$ cat config.mk
export PLATFORM = ihp-sg13g2
export DESIGN_NAME = serial_subtractor15
export DESIGN_NICKNAME = d
export VERILOG_FILES = /design/src/rtl/serial_subtractor15.sv
export SDC_FILE = /design/constraint.sdc
export NUM_CORES = 1
export LEC_CHECK = 0
export BUFFER_PORTS_ARGS = -buffer_cell sg13g2_buf_2
export CORE_MARGIN = 25
export CORE_UTILIZATION = 50
export DETAILED_ROUTE_END_ITERATION = 7
export PLACE_DENSITY = 0.86
export SLEW_MARGIN = 0
export SYNTH_ARGS = -nofsm -noshare
export SYNTH_HDL_FRONTEND = slang
export SYNTH_SLANG_ARGS = --single-unit
$ cat constraint.sdc
create_clock -name clk -period 0.95 [get_ports clk]
set_input_delay 0.2375 -clock clk [delete_from_list [all_inputs] [get_ports clk]]
set_output_delay 0.2375 -clock clk [all_outputs]
set_load 0.005 [all_outputs]
$ cat src/rtl/serial_subtractor15.sv
// Bit-serial two's-complement subtractor: A - B, LSB first, one bit per clock.
// Optional result clamping on signed overflow when SERIAL_SUB_SATURATE_EN is defined.
module serial_subtractor15 #(
   parameter int unsigned WIDTH = 15
) (
   input  logic             clk,
   input  logic             rst,
   input  logic             in_valid,
   output logic             in_ready,
   input  logic [WIDTH-1:0] a,
   input  logic [WIDTH-1:0] b,
   output logic             out_valid,
   input  logic             out_ready,
   output logic [WIDTH-1:0] diff,
   output logic             borrow,
   output logic             overflow,
   output logic             busy
);

   localparam int unsigned CW = (WIDTH > 2) ? $clog2(WIDTH) : 1;
   localparam logic [CW-1:0] LAST_BIT = CW'(WIDTH - 1);
`ifdef SERIAL_SUB_SATURATE_EN
   localparam logic [WIDTH-1:0] NEG_SAT = {1'b1, {(WIDTH-1){1'b0}}};
   localparam logic [WIDTH-1:0] POS_SAT = {1'b0, {(WIDTH-1){1'b1}}};
`endif

   typedef enum logic [1:0] {IDLE, RUN, DONE} state_t;

   state_t           state;
   logic [WIDTH-1:0] sh_a;
   logic [WIDTH-1:0] sh_b;
   logic [CW-1:0]    cnt;
   logic             br;
   logic             sa;
   logic             sb;

   logic             d_bit;
   logic             br_next;
   logic             ovf_next;
   logic [WIDTH-1:0] res_final;

   // Full-subtractor cell; result bits refill sh_a from the top as the minuend drains out.
   always_comb begin
      d_bit     = sh_a[0] ^ sh_b[0] ^ br;
      br_next   = (~sh_a[0] & sh_b[0]) | (~(sh_a[0] ^ sh_b[0]) & br);
      ovf_next  = (sa != sb) & (d_bit != sa);
      res_final = {d_bit, sh_a[WIDTH-1:1]};
   end

   always_ff @(posedge clk) begin
      if (rst) begin
         state     <= IDLE;
         in_ready  <= 1'b1;
         out_valid <= 1'b0;
         busy      <= 1'b0;
         diff      <= '0;
         borrow    <= 1'b0;
         overflow  <= 1'b0;
         sh_a      <= '0;
         sh_b      <= '0;
         cnt       <= '0;
         br        <= 1'b0;
         sa        <= 1'b0;
         sb        <= 1'b0;
      end else begin
         case (state)
            IDLE: begin
               if (in_valid) begin
                  sh_a     <= a;
                  sh_b     <= b;
                  sa       <= a[WIDTH-1];
                  sb       <= b[WIDTH-1];
                  br       <= 1'b0;
                  cnt      <= '0;
                  state    <= RUN;
                  in_ready <= 1'b0;
                  busy     <= 1'b1;
               end
            end
            RUN: begin
               sh_a <= res_final;
               sh_b <= {1'b0, sh_b[WIDTH-1:1]};
               br   <= br_next;
               cnt  <= cnt + CW'(1);
               if (cnt == LAST_BIT) begin
                  state     <= DONE;
                  busy      <= 1'b0;
                  out_valid <= 1'b1;
                  borrow    <= br_next;
                  overflow  <= ovf_next;
`ifdef SERIAL_SUB_SATURATE_EN
                  if (ovf_next) diff <= sa ? NEG_SAT : POS_SAT;
                  else          diff <= res_final;
`else
                  diff      <= res_final;
`endif
               end
            end
            DONE: begin
               if (out_ready) begin
                  state     <= IDLE;
                  out_valid <= 1'b0;
                  in_ready  <= 1'b1;
               end
            end
            default: begin
               state     <= IDLE;
               in_ready  <= 1'b1;
               out_valid <= 1'b0;
               busy      <= 1'b0;
            end
         endcase
      end
   end

endmodule

# ---- Word level (Yosys, flattened, before mapping)
# Cells that the tools add are included.
dict set report totals {
  wordCells 62
  reg_bits 59
  output_inout_bits 20
}
dict set report classes {
  n_reduce_logical 9
  eq_ne 8
  addsub 1
  bitwise 11
  muxes 20
}
# cell n
set op_table {}
lappend op_table {{case mux 15 bit (2 select lines)} 2}
lappend op_table {{2-to-1 mux 15 bit} 2}
lappend op_table {{AND reduction 3 bit} 4}
lappend op_table {{case mux 1 bit (3 select lines)} 3}
lappend op_table {{case mux 4 bit (2 select lines)} 1}
lappend op_table {{2-to-1 mux 1 bit} 6}
lappend op_table {{2-to-1 mux 2 bit} 3}
lappend op_table {{!= test 2 bit, second input constant} 3}
lappend op_table {{case mux 2 bit (3 select lines)} 1}
lappend op_table {{AND reduction 2 bit} 3}
lappend op_table {{NOT 1 bit} 5}
lappend op_table {{adder 4 x 1 -> 4 bit, second input constant} 1}
lappend op_table {{== test 4 bit, second input constant} 1}
lappend op_table {{2-to-1 mux 4 bit} 1}
lappend op_table {{AND 1 bit} 3}
lappend op_table {{== test 2 x 1 -> 1 bit, second input constant} 1}
lappend op_table {{== test 2 bit, second input constant} 1}
lappend op_table {{zero test 2 bit} 1}
lappend op_table {{!= test 1 bit} 2}
lappend op_table {{case mux 1 bit (2 select lines)} 1}
lappend op_table {{nonzero test 2 bit} 1}
lappend op_table {{XOR 1 bit} 2}
lappend op_table {{OR 1 bit} 1}

# ---- Depth between registers and ports, before layout
# Gate-level depths: netlist (run 1).
dict set report depth {
  ltp_word 5
  depth_mapped 7
  depth_no_buf 4
}

# ---- Worst setup path before layout (run 1)
# Ideal clock, no wire load.
dict set report synth_path {
  path_type {reg2reg}
  start {reg state[0]}
  end {reg diff[10]}
  setup_slack_ns -0.009
  stages_incl_launch_ff 7
  period_less_slack_ns 0.959
  t_arrival_ns 0.832
  path_buffers 2
  t_required_ns 0.823
  cell_sequence {dfrbpq_1 > nor2b_2 > and4_1 > buf_8 > buf_16 > nand2_2 > a21oi_2}
}
dict set report synth_via {
  elab_chain_len 2
}
# item line
set synth_lines {}
lappend synth_lines {{from (decl)} 29} ;# state_t state;
lappend synth_lines {{from (signal assigned)} 52} ;# state <= IDLE;
lappend synth_lines {{from (signal assigned)} 75} ;# state <= RUN;
lappend synth_lines {{from (signal assigned)} 86} ;# state <= DONE;
lappend synth_lines {{== test 2 x 1 -> 1 bit} 66} ;# case (state)
lappend synth_lines {{AND reduction 2 bit (no source line)} --}
lappend synth_lines {{to (signal assigned)} 95} ;# diff <= res_final;
lappend synth_lines {{to (decl)} 14} ;# output logic [WIDTH-1:0] diff,
# Every way passes these cells.
# A chain may end at the register's enable or synchronous reset.

# ---- Worst setup path after layout (run 1)
dict set report layout_path {
  start {reg state[0]}
  end {reg cnt[3]}
}
dict set report layout_via {
  elab_chain_len 3
}
# item line
set layout_lines {}
lappend layout_lines {{== test 2 x 1 -> 1 bit / zero test 2 bit (equally long branches)} 66}
lappend layout_lines {{nonzero test 2 bit (no source line) / != test 2 bit (equally long branches)} --}
lappend layout_lines {{AND reduction 2 bit (no source line)} --}
lappend layout_lines {{to (signal assigned)} 84} ;# cnt <= cnt + CW'(1);
lappend layout_lines {{to (decl)} 32} ;# logic [CW-1:0] cnt;
# Parallel ways exist; a longest one is shown, timed or not.

==> metrics.txt, run 1 <==
Num CTS Buffers 17; Multi-input gate area ~2500 sq um; later-pin clock latency in the skew report 0.34 ns; RSZ-0062 raised after global routing yes; nets slightly above 500; Vias approximately 2,800; status finished, violations left; Starting Density between 50% and 60%; die outline height 154.7 um; Peak VDD IR 7.166 mV; power after layout between 6 and 7 mW; P_leak ~250 nW; R2R Setup Slk -0.02 ns; Metal4 Use GR less than 1%; placed cell count 444; Diodes inserted 0; register area share after synthesis 52.78%; Routability Congestion 0.5099; count leader, synth nor2_1; Critical Path, Cell by Cell buf_8 -> nor2_2 -> or2_1 -> buf_8 -> buf_8 -> a22oi_1 -> nor2_1; Cell Area, Synth 5476 sq um; Critical-path top delay cell dfrbpq_2; RR Startpoint state[0]$_SDFFE_PP0P_; largest net degree at the start of global routing 17; PwrDens 830.8 nW/um^2; Register Area just under 3000 sq um; critical path endpoint category flop; critical path buffer and inverter count 3; Cell variety after synth 29; critical path required time 1.15 ns; Ys Warns 1; # rows 27; CP Launch Point state[0]$_SDFFE_PP0P_; CP startpoint kind flop; most used cell, CP buf_8; clk sink count 59; n_taps 0; FF-to-FF End cnt[3]$_SDFFE_PP0P_; Critical Path Stages 7; worst-margin pin slew 0.1937 ns; max cap viols 0; Hold Crit Class in2reg; vias per cell around 5.6; vias in the first global route 2,651; global route hottest layer Metal2; fmax between 1000 and 1500 MHz; worst setup path endpoint cnt[3]$_SDFFE_PP0P_; Worst Path Arrival 1.18 ns; Remaining DRCs 0; min cycle time layout roughly 0.97 ns; final setup vio count 5; Ports 54; synth cell count leaders 66 x nor2_1, 59 x dfrbpq_1, 32 x mux2_1, 32 x nor3_1, 24 x nand2_1; CP delay by family, top simple AND/OR/NAND/NOR gates; fraction of layout cells with a size suffix above 1 36.68%; PortBufs between 50 and 60; GR Overflow Total 0; core area 10,630 sq um; dpl hpwl 8.640 mm; root buffer cell buf_4; max incr delay on CP roughly 0.20 ns; post-layout util 72.57%; final hold vios 0; crit path kind reg2reg; die outline width 154.7 um; max_slew headroom between 90% and 100%; first-pass GRT wire length 17.79 mm; DR pass1 iterations 4; worst r2r path cells 7; skew final around 0.014 ns; Syn-to-layout area delta 40.89%; DIE AREA 23,920 sq um; per-cell routed wire length 25.65 um; failing checks fanout limit, setup timing; worst setup margin -0.02249 ns; flops & latches, synth 59; final non-filler cell total just under 500; most area-consuming cells after synthesis dfrbpq_1 53%, mux2_1 11%, nor2_1 8.7%; Max H-tree Level 4; fin. max-slew vios 0; Antenna Nets Post-Route 0; hold-fix buffer count after cts 0; Starting DRT DRC Count 160; Yosys top cell area share 52.78%; fill cell count 453; Metal2 Use GR 18.66%; max-fanout violation count 1; Clk pin slew, worst setup/hold paths 0.03 ns; Synth Flop Type dfrbpq_1; Metal3 Track Usage GR approximately a tenth; Cells after Synth 307; Yosys top cell by area dfrbpq_1; initial antenna violation count 0; all-layer global routing usage 6.835%; period utilization 102.4%; routed wire length ~13 mm; Bufs on Longest Clock Path 2; CP max FO 5; setup TNS -0.05954 ns; Mean Syn Cell Area 17.84 sq um; TritonCTS clock tree built; pre-CTS WS -0.06199 ns
worst min-delay path by stage:
| stage | start | endpoint | slack (ns) | cells after the start |
|---|---|---|---|---|
| 2_1_floorplan | sh_a[14]$_SDFFE_PP0P_ | sh_a[14]$_SDFFE_PP0P_ | 0.28 | 2 |
| 3_3_place_gp | diff[2]$_SDFFE_PP0P_ | diff[2]$_SDFFE_PP0P_ | 0.29 | 2 |
| 3_5_place_dp | diff[0]$_SDFFE_PP0P_ | diff[0]$_SDFFE_PP0P_ | 0.29 | 2 |
| 4_1_cts | rst | diff[10]$_SDFFE_PP0P_ | 0.05 | 2 |
| 5_1_grt | rst | diff[10]$_SDFFE_PP0P_ | 0.04 | 2 |
| 6_report | rst | diff[10]$_SDFFE_PP0P_ | 0.07 | 2 |
worst register-to-register path: cells and delay by family (launching register included):
family	cells	stage delay, ns
compound gates	1	0.08
flops	1	0.20
buf+inv	3	0.27
simple gates	3	0.28
power breakdown:
group	switching [mW]	internal, mW
sequential	0.0693	3.51
clock	0.782	1.40
combinational	0.299	0.344
per-layer routing:
metal   up-vias  wire [um]
Metal5        -         24
Metal3      137       4881
Metal4        4        930
Metal1     1363          -
Metal2     1247       6681
state kept, by name, indices dropped and copies added, names as in the netlist:
register   cells
in_ready       1
diff          15
state          2
busy           1
sh_b          15
sa             1
borrow         1
overflow       1
br             1
sb             1
cnt            4
sh_a          15
out_valid      1
placed cells by master (no fill, tap or decap), drive strengths merged:
master	synthesis	layout
a21oi	20	20
a22oi	3	3
and2	4	4
and4	2	2
buf	21	139
dfrbpq	59	59
inv	5	10
mux2	32	32
nand2	33	33
nand2b	3	3
nand3	4	4
nand3b	1	1
nand4	1	1
nor2	67	67
nor2b	4	4
nor3	32	32
nor4	1	1
o21ai	9	9
or2	2	2
tiehi	1	59
xnor2	3	3
kinds of logic after synthesis:
logic type                Yosys count  synth area share (%)
buffers and inverters              26                 6.130
AOI/OAI and AO/OA                  32                 6.294
DFF                                59                 52.78
xor gates and xnor gates            3                0.7952
and+or+nand+nor                   154                 23.26
muxes                              32                 10.60
other                               1                0.1325
stage by stage:
| stage | hold WS, ns | instance area, sq um |
|---|---|---|
| finish | 0.07143 | 7715 |
| global route | 0.04387 | 7715 |
| CTS | 0.05370 | 7310 |
| detailed placement | 0.2927 | 6659 |
| global placement | 0.2864 | 6659 |
| floorplan | 0.2760 | 5899 |
final cells by class:
cell class,instances,area share (%)
clock buffers,27,6.021
inverters,5,0.3528
clock inverters,5,0.3528
multi-input cells,221,32.43
flip-flops and latches,59,37.51
tie cells,59,5.550
repair buffers,112,17.78
repair_timing:
item,CTS,global route
gates resized for setup,17,61
setup endpoints to repair,44,51
pin swaps,4,20
setup buffers,8,4
No activity file was read; power rests on OpenSTA's default activity.
==> run 2: changes to the inputs <==
--- a/config.mk
+++ b/config.mk
@@ -7,9 +7,11 @@
 export LEC_CHECK = 0
 export BUFFER_PORTS_ARGS = -buffer_cell sg13g2_buf_2
 export CORE_MARGIN = 25
-export CORE_UTILIZATION = 50
+export CORE_UTILIZATION = 51
 export DETAILED_ROUTE_END_ITERATION = 7
-export PLACE_DENSITY = 0.86
+export PLACE_DENSITY = 0.88
+export RECOVER_POWER = 50
+export SKIP_LAST_GASP = 1
 export SLEW_MARGIN = 0
 export SYNTH_ARGS = -nofsm -noshare
 export SYNTH_HDL_FRONTEND = slang
==> metrics.txt, run 2 (same netlist as run 1, synthesis figures left out) <==
status finished, violations left; failing checks fanout limit, setup timing; dpl hpwl 8.457 mm (-2.1%); Starting Density 52.23% (+0.72 points); worst r2r path cells 6 (-1); die outline width 153.6 um (-0.67%); CP startpoint kind flop; # rows 27 (unchanged); skew final 0.006279 ns (-0.008194 ns); final hold vios 0 (unchanged); Hold Crit Class in2reg; pre-CTS WS -0.1382 ns (-0.07623 ns); Ports 54 (unchanged); setup TNS -0.8458 ns (-0.7863 ns); initial antenna violation count 0 (unchanged); min cycle time layout 1.016 ns (+0.04352 ns); Remaining DRCs 0 (unchanged); critical path buffer and inverter count 2 (-1); most frequent cells in the layout 62 x buf_2, 59 x tiehi, 58 x nor2_1; routed wire length 11.68 mm (-6.7%); period utilization 106.9% (+4.6 points); Diodes inserted 0 (unchanged); vias in the first global route 2,658 (+0.26%); hold depth 2 (unchanged); fmax 984.2 MHz (-4.3%); DIE AREA 23,600 sq um (-1.3%); PortBufs 53 (unchanged); vias per cell 5.356 (-5.0%); Antenna Nets Post-Route 0 (unchanged); fraction of layout cells with a size suffix above 1 35.38% (-1.3 points); max incr delay on CP 0.27 ns (+0.07 ns); critical path required time 1.15 ns (about the same); Bufs on Longest Clock Path 2 (unchanged); max-fanout violation count 1 (unchanged); Critical-path top delay cell and4_2; n_taps 0 (unchanged); Vias 2,619 (-4.8%); Peak VDD IR 11.84 mV (+65%); CP delay by family, top simple AND/OR/NAND/NOR gates; nets 520 (+2.2%); fin. max-slew vios 0 (unchanged); core area 10,480 sq um (-1.4%); worst-margin pin slew 0.1892 ns (-0.004493 ns); Num CTS Buffers 17 (unchanged); all-layer global routing usage 6.785% (-0.050 points); Critical Path, Cell by Cell buf_2 -> nor2b_2 -> and4_2 -> buf_8 -> nor2_1 -> nor3_1; die outline height 153.6 um (-0.67%); Largest regs diff x15, sh_a x15, sh_b x15; Critical Path Stages 6 (-1); P_leak 242.0 nW (-1.3%); per-cell routed wire length 23.89 um (-6.9%); commonest non-fill, non-tap cell in the layout buf_2; Max H-tree Level 4 (unchanged); PwrDens 814.4 nW/um^2 (-2.0%); root buffer cell buf_4; worst setup margin -0.06601 ns (-0.04352 ns); Syn-to-layout area delta 38.87%; CP max FO 8 (+3); max cap viols 0 (unchanged); final setup vio count 17 (+12); DR pass1 iterations 4 (unchanged); crit path kind reg2reg; Routability Congestion 0.4884 (-4.2%); GR Overflow Total 0 (unchanged); TritonCTS clock tree built; R2R Setup Slk -0.07 ns (-0.04 ns); clk sink count 59 (unchanged); critical path endpoint category flop; RSZ-0062 raised after global routing yes; max_slew headroom 92.45% (+0.18 points); Clk pin slew, worst setup/hold paths 0.03 ns (about the same); Worst Path Arrival 1.21 ns (+0.03 ns); later-pin clock latency in the skew report 0.33 ns (about the same); Starting DRT DRC Count 160 (unchanged); largest net degree at the start of global routing 17 (unchanged); power after layout 6.192 mW (-3.4%); first-pass GRT wire length 17.56 mm (-1.3%)
-- run 2: final cells by class --
cell class | instances | area [sq um]
sequential | 59 | 2896
fill | 445 | 2879
multi-input combinational | 221 | 2486
timing repair buffer | 123 | 1348
tie | 59 | 428.2
clock buffer | 17 | 391.9
clock inverter | 5 | 27.22
inverter | 5 | 27.22
-- run 2: power breakdown --
| part | switching (mW) | internal [mW] |
|---|---|---|
| sequential | 0.0645 | 3.51 |
| combinational | 0.287 | 0.317 |
| clock | 0.727 | 1.28 |
-- run 2: stage by stage --
step	hold slack (ns)	instance area, sq um	utilization (%)	cells
final	0.07565	7604	72.53	489
after global placement	0.2842	6577	62.74	446
after global routing	0.05586	7604	72.53	489
after detailed placement	0.2856	6577	62.74	446
after CTS	0.06626	7325	69.87	480
after floorplan	0.2760	5899	-	365
-- run 2: layer usage --
| metal | up-vias | track usage, % | wire (um) |
|---|---|---|---|
| Metal1 | 1380 | - | - |
| Metal2 | 1136 | 19.42 | 6917 |
| Metal3 | 101 | 8.799 | 4209 |
| Metal4 | 2 | 0.2312 | 547 |
| Metal5 | - | 0 | 8 |
-- run 2: path summary, 6_finish.rpt --
path,start,to
max,state[1]$_SDFFE_PP0P_,borrow$_SDFFE_PP0P_
min,rst,diff[9]$_SDFFE_PP0P_
max reg2reg,state[1]$_SDFFE_PP0P_,borrow$_SDFFE_PP0P_
min reg2reg,diff[12]$_SDFFE_PP0P_,diff[12]$_SDFFE_PP0P_
-- run 2: repair_timing --
action | CTS | global route
setup endpoints to repair | 47 | 51
setup buffers | 12 | 11
pin swaps | 13 | 16
cloned | 0 | 0
hold buffers | 0 | 0
gates resized for setup | 41 | 36
==> run 3: changes to the inputs <==
--- a/config.mk
+++ b/config.mk
@@ -6,6 +6,7 @@
 export NUM_CORES = 1
 export LEC_CHECK = 0
 export BUFFER_PORTS_ARGS = -buffer_cell sg13g2_buf_2
+export CORE_ASPECT_RATIO = 1.75
 export CORE_MARGIN = 25
 export CORE_UTILIZATION = 51
 export DETAILED_ROUTE_END_ITERATION = 7
==> metrics.txt, run 3 (same netlist as run 1, synthesis figures left out) <==
initial antenna violation count 0 (unchanged); Critical-path top delay cell dfrbpq_2; Metal3 routed WL 3.653 mm (-13%); post-layout util 73.03% (+0.50 points); Routability Congestion 0.5042 (+3.2%); critical path endpoint category flop; Finished Cell Area 7513 sq um (-1.2%); critical path required time 1.16 ns (about the same); post-place instance area 6682 sq um (+1.6%); Multi-input gate area 2440 sq um (-1.8%); Ports 54 (unchanged); pre-CTS WS -0.06128 ns (+0.07694 ns); most frequent cells in the layout 66 x buf_2, 61 x nor2_1, 59 x tiehi; Clk pin slew, worst setup/hold paths 0.03 ns (about the same); skew final 0.009560 ns (+0.003281 ns); P_leak 232.4 nW (-4.0%); crit path kind reg2reg; failing checks fanout limit, setup timing; die outline height 187.1 um (+22%); TritonCTS clock tree built; dpl hpwl 8.556 mm (+1.2%); wire length on Metal2 6.677 mm (-3.5%); status finished, violations left; Syn-to-layout area delta 37.21%; later-pin clock latency in the skew report 0.33 ns (about the same); clk sink count 59 (unchanged); largest net degree at the start of global routing 17 (unchanged); all-layer global routing usage 6.526% (-0.26 points); Hold Crit Class in2reg; fmax 1032 MHz (+4.9%); Largest regs diff x15, sh_a x15, sh_b x15; DIE AREA 24,010 sq um (+1.7%); worst-margin pin slew 0.1933 ns (+0.004038 ns); Starting DRT DRC Count 167 (+4.4%); vias in the first global route 2,593 (-2.4%); max cap viols 0 (unchanged); CP startpoint kind flop; Bufs on Longest Clock Path 2 (unchanged); fill cell count 446 (+0.22%); routed wire length 10.95 mm (-6.3%); WL Metal4 614 um (+12%); Peak VDD IR 6.897 mV (-42%); nets 510 (-1.9%); GR Overflow Total 0 (unchanged); period utilization 102.0% (-5.0 points); PortBufs 53 (unchanged); vias per cell 5.305 (-0.95%); worst setup margin -0.01854 ns (+0.04747 ns); DR top layer Metal4; PwrDens 822.3 nW/um^2 (+0.97%); Diodes inserted 0 (unchanged); Starting Density 53.23% (+0.99 points); n_taps 0 (unchanged); final hold vios 0 (unchanged); commonest non-fill, non-tap cell in the layout buf_2; min cycle time layout 0.9685 ns (-0.04747 ns); RSZ-0062 raised after global routing yes; CP max FO 5 (-3); max_slew headroom 92.29% (-0.16 points); core area 10,290 sq um (-1.9%); Remaining DRCs 0 (unchanged); Register Area 2894 sq um (about the same); Worst Path Arrival 1.18 ns (-0.03 ns); Antenna Nets Post-Route 0 (unchanged); max-fanout violation count 1 (unchanged); Max H-tree Level 4 (unchanged); fin. max-slew vios 0 (unchanged); root buffer cell buf_4; DR pass1 iterations 4 (unchanged); power after layout 6.178 mW (-0.23%); final setup vio count 15 (-2); first-pass GRT wire length 16.65 mm (-5.2%); fraction of layout cells with a size suffix above 1 34.86% (-0.51 points); max incr delay on CP 0.20 ns (-0.07 ns); # rows 35 (+30%); Vias 2,541 (-3.0%); Critical Path, Cell by Cell nor2b_2 -> nand4_1 -> buf_4 -> buf_8 -> nor2_2 -> nor3_1; per-cell routed wire length 22.85 um (-4.4%); Num CTS Buffers 17 (unchanged); hold_ws 0.1519 ns (+0.07627 ns); die outline width 128.3 um (-16%)
-- run 3: cell types whose count changed in the layout (fill, tap and decap cells not counted) --
cell,previous run,this run
buf_1,39,23
buf_8,26,37
buf_4,10,4
nand2_1,9,14
nand2_2,24,19
buf_2,62,66
a21oi_1,4,7
a21oi_2,16,13
buf_16,3,0
nor2_1,58,61
nor2_2,9,6
dfrbpq_1,56,57
dfrbpq_2,3,2
-- run 3: repair_timing --
action                                  in CTS  in global routing
pin swaps                                    3                 14
hold buffers                                 0                  0
resized for setup                           17                 43
endpoints found under the setup margin      34                 49
setup buffers                                4                  6
-- run 3: final timing paths --
kind,start,endpoint,slack (ns),cells past startpoint
worst min register to register,diff[13]$_SDFFE_PP0P_,diff[13]$_SDFFE_PP0P_,0.29,2
worst max-delay path,state[0]$_SDFFE_PP0P_,borrow$_SDFFE_PP0P_,-0.02,6
worst min-delay path,out_ready,state[1]$_SDFFE_PP0P_,0.15,4
worst max register to register,state[0]$_SDFFE_PP0P_,borrow$_SDFFE_PP0P_,-0.02,6
-- run 3: layout make-up --
| class | count | share of cell area, % |
|---|---|---|
| multi-input combinational | 221 | 32.48 |
| sequential | 59 | 38.52 |
| inverter | 5 | 0.3622 |
| timing repair buffer | 113 | 17.36 |
| clock buffer | 17 | 5.216 |
| tie | 59 | 5.699 |
| clock inverter | 5 | 0.3622 |
-- run 3: power by group --
group	internal, mW	switching, mW	total, mW
Clock	1.28	0.720	2.00
Combinational	0.322	0.278	0.599
Sequential	3.51	0.0625	3.58
Total	5.12	1.06	6.18
-- run 3: layer usage --
layer	vias up	GRT usage (%)
Metal1	1360	-
Metal2	1106	19.02
Metal3	75	7.993
Metal4	0	0.4122
Metal5	-	0
-- run 3: worst max-delay path: cells and delay by family (launching register included) --
family                 cells  cell delay (ns)
DFF                        1             0.20
buffers and inverters      2             0.25
and+or+nand+nor            4             0.40
-- run 3: per-stage QoR --
stage / TNS [ns] / instances
3_5_place_dp: -0.6429 / 447
4_1_cts: -0.1490 / 473
6_report: -0.1460 / 479
2_1_floorplan: 0 / 365
5_1_grt: -1.796 / 479
3_3_place_gp: -0.1745 / 447
